===== config.mk =====
export PLATFORM = asap7
export DESIGN_NAME = traffic_phase_ctrl
export DESIGN_NICKNAME = d
export VERILOG_FILES = /design/src/rtl/traffic_pkg.sv /design/src/rtl/traffic_phase_ctrl_prescaler.sv /design/src/rtl/traffic_phase_ctrl.sv
export SDC_FILE = /design/constraint.sdc
export NUM_CORES = 1
export LEC_CHECK = 0
export ABC_AREA = 1
export BUFFER_PORTS_ARGS = -buffer_cell BUFx2_ASAP7_75t_R
export CORE_UTILIZATION = 52
export CORNER = TC
export DETAILED_ROUTE_END_ITERATION = 6
export GPL_TIMING_DRIVEN = 1
export PLACE_DENSITY_LB_ADDON = 0.05
export REMOVE_ABC_BUFFERS = 1
export SLEW_MARGIN = 0
export SYNTH_ARGS = -nofsm -noshare
export SYNTH_HDL_FRONTEND = slang
export SYNTH_SLANG_ARGS = --single-unit

===== constraint.sdc =====
# times in ps, capacitances in fF
create_clock -name clk -period 359 [get_ports clk]
set_clock_uncertainty 15 [all_clocks]
set_input_delay 17.95 -clock clk [delete_from_list [all_inputs] [get_ports clk]]
set_output_delay 17.95 -clock clk [all_outputs]
set_load 2 [all_outputs]

===== src/rtl/traffic_pkg.sv =====
// traffic_pkg: shared types and default timing for the traffic phase controller.
//   phase_t : controller phase (GREEN, YELLOW, ALLRED, FLASH)
//   lamp_t  : per-approach lamp triple {red, yellow, green}
//   DEF_*   : default parameter values (1 MHz clock, 1 s ticks)
package traffic_pkg;

  typedef enum logic [1:0] {
    GREEN,
    YELLOW,
    ALLRED,
    FLASH
  } phase_t;

  typedef struct packed {
    logic red;
    logic yellow;
    logic green;
  } lamp_t;

  localparam int unsigned DEF_N_DIR    = 4;
  localparam int unsigned DEF_TICK_DIV = 1_000_000;
  localparam int unsigned DEF_GREEN_S  = 30;
  localparam int unsigned DEF_YELLOW_S = 5;
  localparam int unsigned DEF_ALLRED_S = 2;
  localparam int unsigned DEF_CNT_W    = 6;

endpackage


===== src/rtl/traffic_phase_ctrl_prescaler.sv =====
// tick_prescaler: divides clk down to a one-cycle tick every TICK_DIV cycles.
//   clk   : system clock
//   reset : synchronous, active-high; counter returns to 0
//   tick  : high for the single cycle where the counter equals TICK_DIV-1
module tick_prescaler
  import traffic_pkg::*;
#(
  parameter int unsigned TICK_DIV = DEF_TICK_DIV
) (
  input  logic clk,
  input  logic reset,
  output logic tick
);

  localparam int unsigned PW = (TICK_DIV > 1) ? $clog2(TICK_DIV) : 1;
  localparam logic [PW-1:0] LAST = PW'(TICK_DIV - 1);

  logic [PW-1:0] cnt_q, cnt_d;

  assign tick = (cnt_q == LAST);

  always_comb begin
    cnt_d = cnt_q + 1'b1;
    if (tick) cnt_d = '0;
  end

  always_ff @(posedge clk) begin
    if (reset) cnt_q <= '0;
    else       cnt_q <= cnt_d;
  end

endmodule


===== src/rtl/traffic_phase_ctrl.sv =====
// traffic_phase_ctrl: N-approach traffic-light controller with demand-driven
// round-robin phasing, all-red clearance and a night flash mode.
//   clk        : system clock (1 MHz nominal)
//   reset      : synchronous, active-high
//   req        : per-approach demand, sampled every clk
//   flash_mode : night flash request (level)
//   red/yellow/green : lamp drives, one bit per approach
//   active_dir : approach currently owning the phase
module traffic_phase_ctrl
  import traffic_pkg::*;
#(
  parameter int unsigned N_DIR    = DEF_N_DIR,
  parameter int unsigned TICK_DIV = DEF_TICK_DIV,
  parameter int unsigned GREEN_S  = DEF_GREEN_S,
  parameter int unsigned YELLOW_S = DEF_YELLOW_S,
  parameter int unsigned ALLRED_S = DEF_ALLRED_S,
  parameter int unsigned CNT_W    = DEF_CNT_W,
  localparam int unsigned DIR_W   = $clog2(N_DIR)
) (
  input  logic             clk,
  input  logic             reset,
  input  logic [N_DIR-1:0] req,
  input  logic             flash_mode,
  output logic [N_DIR-1:0] red,
  output logic [N_DIR-1:0] yellow,
  output logic [N_DIR-1:0] green,
  output logic [DIR_W-1:0] active_dir
);

  localparam logic [CNT_W-1:0] GREEN_LD  = CNT_W'(GREEN_S - 1);
  localparam logic [CNT_W-1:0] YELLOW_LD = CNT_W'(YELLOW_S - 1);
  localparam logic [CNT_W-1:0] ALLRED_LD = CNT_W'(ALLRED_S - 1);

  phase_t             state_q, state_d;
  logic [DIR_W-1:0]   dir_q, dir_d;
  logic [CNT_W-1:0]   cnt_q, cnt_d;
  logic [N_DIR-1:0]   pend_q, pend_d;
  logic               fphase_q, fphase_d;
  logic [N_DIR-1:0]   grant;
  logic [N_DIR-1:0]   dir_onehot;
  logic               others_pend;
  logic [DIR_W-1:0]   pick;
  logic               tick;
  lamp_t              lamp;

  tick_prescaler #(
    .TICK_DIV(TICK_DIV)
  ) u_prescaler (
    .clk  (clk),
    .reset(reset),
    .tick (tick)
  );

  // First pending approach after cur (cyclic), never cur itself;
  // falls back to the next approach when nothing else is waiting.
  function automatic logic [DIR_W-1:0] rr_pick(input logic [N_DIR-1:0] pend,
                                               input logic [DIR_W-1:0] cur);
    logic [DIR_W-1:0] sel;
    logic             found;
    int unsigned      idx;
    idx   = (32'(cur) + 1) % N_DIR;
    sel   = idx[DIR_W-1:0];
    found = 1'b0;
    for (int unsigned k = 1; k < N_DIR; k++) begin
      idx = (32'(cur) + k) % N_DIR;
      if (!found && pend[idx[DIR_W-1:0]]) begin
        sel   = idx[DIR_W-1:0];
        found = 1'b1;
      end
    end
    return sel;
  endfunction

  assign dir_onehot  = N_DIR'(1) << dir_q;
  assign others_pend = |(pend_q & ~dir_onehot);
  assign pick        = rr_pick(pend_q, dir_q);

  always_comb begin
    state_d  = state_q;
    dir_d    = dir_q;
    cnt_d    = cnt_q;
    fphase_d = fphase_q;
    grant    = '0;
    if (tick) begin
      unique case (state_q)
        GREEN: begin
          // flash_mode cuts green short on any tick; otherwise leave only
          // when someone else is waiting, else rest on green.
          if (flash_mode || (cnt_q == '0 && others_pend)) begin
            state_d = YELLOW;
            cnt_d   = YELLOW_LD;
          end else if (cnt_q == '0) begin
            cnt_d = GREEN_LD;
          end else begin
            cnt_d = cnt_q - 1'b1;
          end
        end
        YELLOW: begin
          if (cnt_q == '0) begin
            state_d = ALLRED;
            cnt_d   = ALLRED_LD;
          end else begin
            cnt_d = cnt_q - 1'b1;
          end
        end
        ALLRED: begin
          if (cnt_q == '0) begin
            if (flash_mode) begin
              state_d  = FLASH;
              fphase_d = 1'b0;
            end else begin
              state_d = GREEN;
              dir_d   = pick;
              cnt_d   = GREEN_LD;
              grant   = N_DIR'(1) << pick;
            end
          end else begin
            cnt_d = cnt_q - 1'b1;
          end
        end
        FLASH: begin
          if (flash_mode) begin
            fphase_d = ~fphase_q;
          end else begin
            state_d  = ALLRED;
            cnt_d    = ALLRED_LD;
            fphase_d = 1'b0;
          end
        end
      endcase
    end
    // The grant clears the bit even if req is asserted in the same cycle.
    pend_d = (pend_q | req) & ~grant;
  end

  always_ff @(posedge clk) begin
    if (reset) begin
      state_q  <= GREEN;
      dir_q    <= '0;
      cnt_q    <= GREEN_LD;
      pend_q   <= '0;
      fphase_q <= 1'b0;
    end else begin
      state_q  <= state_d;
      dir_q    <= dir_d;
      cnt_q    <= cnt_d;
      pend_q   <= pend_d;
      fphase_q <= fphase_d;
    end
  end

  always_comb begin
    red    = '0;
    yellow = '0;
    green  = '0;
    lamp   = '{red: 1'b1, yellow: 1'b0, green: 1'b0};
    for (int unsigned i = 0; i < N_DIR; i++) begin
      lamp = '{red: 1'b1, yellow: 1'b0, green: 1'b0};
      unique case (state_q)
        GREEN:  if (dir_q == i[DIR_W-1:0]) lamp = '{red: 1'b0, yellow: 1'b0, green: 1'b1};
        YELLOW: if (dir_q == i[DIR_W-1:0]) lamp = '{red: 1'b0, yellow: 1'b1, green: 1'b0};
        ALLRED: lamp = '{red: 1'b1, yellow: 1'b0, green: 1'b0};
        FLASH:  lamp = '{red: fphase_q, yellow: 1'b0, green: 1'b0};
      endcase
      red[i]    = lamp.red;
      yellow[i] = lamp.yellow;
      green[i]  = lamp.green;
    end
  end

  assign active_dir = dir_q;

endmodule


# After elaboration in Yosys (flattened, before gate mapping)
# Index checks and enable logic that the tools add are counted.
word_totals:
  regBits: 35
  out_inout_bits: 14
  wordCells: 95
op_classes:
  add_sub_neg: 5
  n_lt_le_gt_ge: 3
  eq_ne: 13
  shift: 2
  n_mux: 43
  bitwise_logic: 7
  n_reduce_logical: 16
ops:
  columns: ["operator", "count"]
  rows:
  - ["$pmux 3 s4", 4]
  - ["$mux 6", 6]
  - ["$mux 3", 8]
  - ["$pmux 6 s4", 1]
  - ["$add 20x1->20 const B", 1]
  - ["$eq 20x20->1 const B", 1]
  - ["$mux 4", 4]
  - ["$mux 2", 7]
  - ["$ne 2x2->1 const B", 5]
  - ["$lt 2x3->1 const B", 3]
  - ["$and 4x4->4", 2]
  - ["$eq 2x2->1 const B", 4]
  - ["$mux 1", 8]
  - ["$not 4->4", 2]
  - ["$pmux 2 s4", 1]
  - ["$reduce_and 4->1", 2]
  - ["$shl 1x2->4 const A", 2]
  - ["$bmux 1 s2", 3]
  - ["$logic_not 6->1", 1]
  - ["$sub 6x1->6 const B", 1]
  - ["$reduce_and 5->1", 1]
  - ["$add 2x2->2 const B", 2]
  - ["$eq 2x1->1 const B", 2]
  - ["$logic_not 2->1", 2]
  - ["other kinds (12)", 16]

# Logic depth before layout (Yosys ltp)
# Gate-level depths: netlist of the first run.
logic_depth:
  ltp_word: 17
  ltp_mapped: 11
  ltp_nobuf: 10

# Cells and area by module
# From an unflattened synthesis of the first run, not the netlist that was laid out.
unflattened:
  cells_unflattened: 330
  hier_area_um2: 40.460
by_module_without_submodules:
  columns: ["mod", "n_inst", "cells_each", "area_per_inst_um2", "seq_area_each_um2"]
  rows:
  - ["traffic_phase_ctrl", 1, 188, 21.608, 4.374]
  - ["tick_prescaler", 1, 142, 18.852, 5.832]

# Worst setup path before layout of the first run
# OpenSTA, ideal clock, no wires.
synth_timing:
  path_kind: "reg2reg"
  start: "reg cnt_q[0]"
  end: "reg cnt_q[0]"
  t_arrival_ps: 250.1
  required_ps: 323.3
  path_slack_ps: 73.2
  path_stages_with_launch: 9
  path_cell_list: "DFFHQNx1 NAND2x2 NOR2x1 NAND2x2 NOR2x1 NAND3x1 AND2x2 OAI21x1 NAND2x1"
synth_via:
  elab_chain_len: 5
  word_cells_on_any_way: 11
  cone_classes: "add/sub: 1; eq/ne: 1; mux: 5; reduce/logical: 4"
synth_rtl:
  columns: ["item", "line", "rtl"]
  rows:
  - ["start: declaration", "traffic_phase_ctrl.sv:36", "logic [CNT_W-1:0] cnt_q, cnt_d;"]
  - ["start signal: assignment", "traffic_phase_ctrl.sv:146", "cnt_q <= cnt_d;"]
  - ["parallel branches: the longest is 5 deep, another holds $sub 6x1->6", null, null]
# Parallel ways; which one is timed is not known.
# A chain may end at the register's enable or synchronous reset.

# Final worst setup path of the first run
layout_timing:
  start: "reg state_q[1]"
  end: "out red[0]"
layout_via:
  elab_chain_len: 2
  word_cells_on_any_way: 5
  cone_classes: "eq/ne: 3; mux: 1; reduce/logical: 1"
layout_rtl:
  columns: ["item", "line", "rtl"]
  rows:
  - ["start: declaration", "traffic_phase_ctrl.sv:34", "phase_t state_q, state_d;"]
  - ["start signal: assignment", "traffic_phase_ctrl.sv:144", "state_q <= state_d;"]
  - ["$eq 2x2->1 (tied with other cells)", "traffic_phase_ctrl.sv:159", "unique case (state_q)"]
  - ["$pmux 3 s4 *", "traffic_phase_ctrl.sv:159", null]
  - ["end: declaration", "traffic_phase_ctrl.sv:24", "output logic [N_DIR-1:0] red,"]
# Mark *: on every way between the ends. The rest lies on a longest branch, timed or not.

==> results of run 1 <==
logic make-up (layout without fill, tap and decap cells):
logic type / count (synthesis) / after routing
simple gates: 174 / 174
compound gates: 61 / 61
flops: 35 / 35
xor+xnor: 5 / 5
buf+inv: 59 / 99
synth_stat cells:
cell	number	share of area, %
AND2x2	21	4.7
AND2x4	2	0.75
AND3x1	19	4.3
AND4x1	2	0.52
AO21x1	10	2.2
AOI21x1	24	7.2
AOI22x1	3	1.1
BUFx12f	1	0.67
BUFx2	2	0.37
BUFx3	2	0.45
BUFx6f	1	0.37
DFFHQNx1	35	26
INVx1	49	5.5
INVx2	2	0.30
INVx4	1	0.22
INVx8	1	0.37
NAND2x1	53	12
NAND2x2	14	5.2
NAND3x1	9	3.7
NAND3x2	1	0.75
NOR2x1	40	9.0
NOR2x2	5	1.9
NOR3x1	3	1.2
NOR3x2	2	1.5
OA211x2	1	0.30
OA21x2	6	1.6
OA22x2	1	0.37
OAI21x1	16	4.8
OR3x1	2	0.45
OR4x1	1	0.26
XOR2x1	1	0.45
XOR2x2	4	1.6
where the power goes:
part	switching (mW)	internal [mW]
sequential	0.00217	0.116
combinational	0.0152	0.0107
clock	0.0387	0.0419
total	0.0561	0.168
per-stage QoR:
stage	power, mW	std cells	utilization (%)
after global placement	0.146	414	58.0
after floorplan	0.141	328	-
after detailed placement	0.146	414	58.0
after global routing	0.230	436	60.7
final	0.225	436	60.7
after CTS	0.226	436	60.7
per-layer routing:
layer / GRT usage (%) / vias to the layer above
M6: 0 / 0
M4: 1.80 / 12
M1: - / 1125
M3: 15.9 / 84
M2: 15.6 / 1397
M7: 0 / -
M5: 1.46 / 0
final timing paths:
check | to | cells past startpoint | slack, ps | startpoint
worst max-delay path | red[0] | 5 | 48 | state_q[1]
worst min-delay path | pend_q[0] | 5 | 3 | req[0]
worst max register to register | pend_q[1] | 9 | 50 | active_dir[1]
worst min register to register | u_prescaler.cnt_q[10] | 1 | 44 | u_prescaler.cnt_q[10]
worst min-delay path, stage by stage:
cell,delay [ps]
BUFx2,15
BUFx2,17
BUFx2,18
OAI21x1,12
AOI21x1,8
final cells by class:
| cell class | count | area, um^2 | share of cell area [%] |
|---|---|---|---|
| clock buffer | 6 | 0.802 | 1.83 |
| tap | 62 | 1.81 | 4.12 |
| inverter | 53 | 2.49 | 5.68 |
| timing repair buffer | 40 | 2.97 | 6.77 |
| multi-input combinational | 240 | 25.6 | 58.4 |
| sequential | 35 | 10.2 | 23.2 |
registers in the layout, indices dropped and copies added (netlist names):
signal and count:
u_prescaler.cnt_q 20, fphase_q 1, active_dir 2, pend_q 4
state_q 2, cnt_q 6
timing repair:
item                       CTS  global route
hold endpoints to repair    12             0
hold buffers                16             0
setup endpoints to repair    0             0
==> results.ini, run 1 <==
[run_status]
status = complete, no violations

[drt]
drtIter0Drc = 37
routed-wl-m3_um = 321
wl_m2_um = 255
via_count = 2618
ant_nets = 0
wl_m4_um = 43
firstDrtPassIters = 3
drc = 0
top_layer = M5
wl_um = 631
vias_per_cell = 6.00
wire_per_inst_um = 1.45

[floorplanning]
rows = 31
die_w_um = 10.7
core_area_um2 = 72.3
start_util_pct = 54.0
die-height_um = 10.7
io_pins = 21
dieArea_um2 = 114

[critical_path]
cp.required_ps = 326
critPathKind = reg -> out
arrival_ps = 279
critPathMaxStageDelay_ps = 85
end_kind = output pin
crit_buf_inv = 2
slowest_stage = DFFHQNx1
path_cells = NOR2x1 -> AND2x2 -> INVx1 -> OA21x2 -> BUFx2
startpoint_type = flop
cp_top_family = flip-flops
critPathMaxFanout = 8

[pwr]
power_density_nw_per_um2 = 5110
leakagePower_nw = 39.8
ir_drop_v = 0.00137

[place]
pre_cts_ws_ps = 48.6
dp_hpwl_um = 511
dpl_cell_area_um2 = 42.0
gp_congestion = 0.548
numPortBuffers = 20

[cts]
postCtsSetupBuffers = 0
clock_latency_ps = 52
clock-root-buffer = BUFx2
cts.sinks = 35
clk_pin_slew_ps = 34
cts_buffers = 5
cts_max_level = 2
cts_buffer_depth = 2
cts-resized-gates = 0
cts_tree = built

[timing]
slew_viol_final = 0
slew_headroom_pct = 73.9
fin_crit_ps = 311
worst_pin_slew_ps = 83.5
rsz0062_at_grt = no
timing.final.crit_share_pct = 86.8
final-hold-violation-count = 0
hold_ws_ps = 2.95
finalSetupTns_ps = 0
setup_viol = 0
layout_setup_ws_ps = 47.5
max_freq_ghz = 3.21

[yosys]
ys_seq_elements = 35
synth_comb_area_leader = simple AND/OR/NAND/NOR gates
yosys.area_share.simple_pct = 46.0
synth-xor-area-share_pct = 2.09
synth_fa_ha_area_share_pct = 0
synth_cells = 334
synth-seq-area-share_pct = 26.1
avgSynthCellArea_um2 = 0.117
synth_compound_area_share_pct = 17.5
synth_warnings = 1
yosysUniqueCellTypes = 32
syn_area_um2 = 39.1

[cells_and_area]
fill_cells = 430
final_layout_size_suffix_gt1_share_pct = 28.6
layout_common_cells = NAND2x1, INVx1, BUFx2
n_antenna_cell = 0
layout_commonest_cell = NAND2x1
stdcell_area_um2 = 43.9
area_growth_pct = 12.4
fin_nets = 382

[worst_hold_path]
min_path_type = in -> reg

[global_routing]
grt_max_degree = 12
grtUsageTotal_pct = 7.23
grt_pass1_wl_mm = 1.07
grt_pass1_vias = 2529
overflow = 0

[run]
maxCapViolCount = 0

Note: power is estimated with default switching activity, not from simulation.
==> run 2: changes to the inputs <==
CORE_UTILIZATION = 45   (was 52)
clock period = 400 ps   (was 359 ps; I/O delays follow)
==> run 2 against run 1 <==
Compared with the run above: flip-flop and latch count unchanged; via count fell by 0.73%; sequential share of layout area shrank 0.23 points; worst hold slack better by 12 ps; largest power group unchanged; highest routed layer unchanged; final cell count rose by 1.8%; non-clock buffer count is the same; clock power is 9.6% higher; combinational power fell by 10%.
==> results.ini, run 2 (synthesized netlist as in run 1, its figures left out) <==
[run_status]
status = complete, no violations

[timing]
finalSetupTns_ps = 0
slew_viol_final = 0
max_freq_ghz = 2.97
slew_headroom_pct = 61.3
timing.final.crit_share_pct = 84.2
final-hold-violation-count = 0
fin_crit_ps = 337
worst_pin_slew_ps = 124
rsz0062_at_grt = no
setup_viol = 0

[floorplanning]
die-height_um = 11.3
die_w_um = 11.3
io_pins = 21
core_area_um2 = 85.3
rows = 34
dieArea_um2 = 128
start_util_pct = 45.8

[pwr]
power_density_nw_per_um2 = 4900
ir_drop_v = 0.00140
finalPower_uw = 217
leakagePower_nw = 40.2

[drt]
firstDrtPassIters = 2
drc = 0
vias_per_cell = 5.85
via_count = 2599
wl_um = 663
wl_m2_um = 284
wire_per_inst_um = 1.49
drtIter0Drc = 46
ant_nets = 0
routed-wl-m3_um = 330
wl_m4_um = 36

[critical_path]
arrival_ps = 365
critPathKind = reg -> reg
r2r-start = active_dir[0]
r2r_end = pend_q[1]
r2r.worst_path.cells = 9
path_cells = NOR2x2 -> INVx4 -> NAND2x2 -> NAND2x2 -> NAND2x2 -> NAND2x2 -> XOR2x1 -> NOR2x1 -> AOI21x1
end_kind = flop
cp_top_family = simple AND/OR/NAND/NOR gates
cp_common_cell = NAND2x2
slowest_stage = DFFHQNx1
critPathMaxFanout = 8
critPathMaxStageDelay_ps = 110
crit_buf_inv = 1
startpoint_type = flop
r2r_slack_ps = 63
cp.required_ps = 428

[cts]
cts_tree = built
clk_pin_slew_ps = 36
clock_latency_ps = 55
hold_buffers = 16
postCtsSetupBuffers = 0
cts-resized-gates = 0
cts_max_level = 2
cts_buffers = 5
cts.sinks = 35
cts_buffer_depth = 2
clock-root-buffer = BUFx2

[worst_hold_path]
worstHoldPathCells = 4
hold_start = reset
min_path_type = in -> reg
hold_path_end = active_dir[0]

[cells_and_area]
top_register = u_prescaler.cnt_q
layout_commonest_cell = NAND2x1
stdcell_area_um2 = 44.4
top_regs = u_prescaler.cnt_q: 20 flops, cnt_q: 6 flops, pend_q: 4 flops
area_growth_pct = 13.5
n_antenna_cell = 0
layout_common_cells = NAND2x1, INVx1, BUFx2
fin_nets = 382
final_layout_size_suffix_gt1_share_pct = 29.0
largest_reg_flops = 20
final_util_pct = 52.0
stdcell_count = 444

[global_routing]
overflow = 0
grt_max_degree = 13
grt_pass1_vias = 2488
grt_pass1_wl_mm = 1.12
grtUsageTotal_pct = 6.80

[place]
dpl_cell_area_um2 = 42.0
dp_hpwl_um = 533
numPortBuffers = 20
gp_congestion = 0.547
dpl.cell_count = 419

[run]
maxCapViolCount = 0

==> run 2: cell count changes in the layout (fill, tap and decap cells not counted) <==
cell	change
BUFx10	+1
BUFx2	+2
BUFx3	-1
==> run 2: worst max path at each step <==
stage	from	endpoint	slack, ps	cells past startpoint
floorplan	active_dir[0]	pend_q[1]	73	9
global placement	active_dir[0]	pend_q[3]	70	9
detailed placement	active_dir[0]	pend_q[1]	65	9
CTS	active_dir[0]	pend_q[1]	64	9
global route	active_dir[0]	pend_q[1]	49	9
finish	active_dir[0]	pend_q[1]	63	9
==> run 2: layout make-up <==
| type | count | area, um^2 |
|---|---|---|
| fill | 464 | 40.9 |
| multi-input combinational | 240 | 25.6 |
| sequential | 35 | 10.2 |
| timing repair buffer | 40 | 2.96 |
| inverter | 53 | 2.49 |
| tap | 68 | 1.98 |
| clock buffer | 8 | 1.08 |
==> run 2: stage by stage <==
step,hold WS [ps],worst slack (ps)
after CTS,0.741,64.4
after floorplan,-0.291,73.3
after detailed placement,31.4,64.6
final,14.9,63.4
after global placement,30.8,69.8
after global routing,14.9,49.1
==> run 2: where the power goes <==
part | switching (mW) | internal (mW) | total, mW
Combinational | 0.0136 | 0.00952 | 0.0232
Clock | 0.0380 | 0.0503 | 0.0883
Sequential | 0.00195 | 0.104 | 0.106
==> run 2: tightest hold or removal path: stages <==
cell and delay [ps]:
BUFx2 13, BUFx2 16, BUFx2 32, NOR3x2 19
==> run 2: metal layers <==
metal | up-vias | share of wire (%) | GRT usage (%)
M7 | - | 0 | 0
M6 | 0 | 0 | 0
M5 | 0 | 1.8 | 1.43
M4 | 13 | 5.4 | 1.67
M3 | 76 | 50 | 14.1
M2 | 1382 | 43 | 15.7
M1 | 1128 | - | -
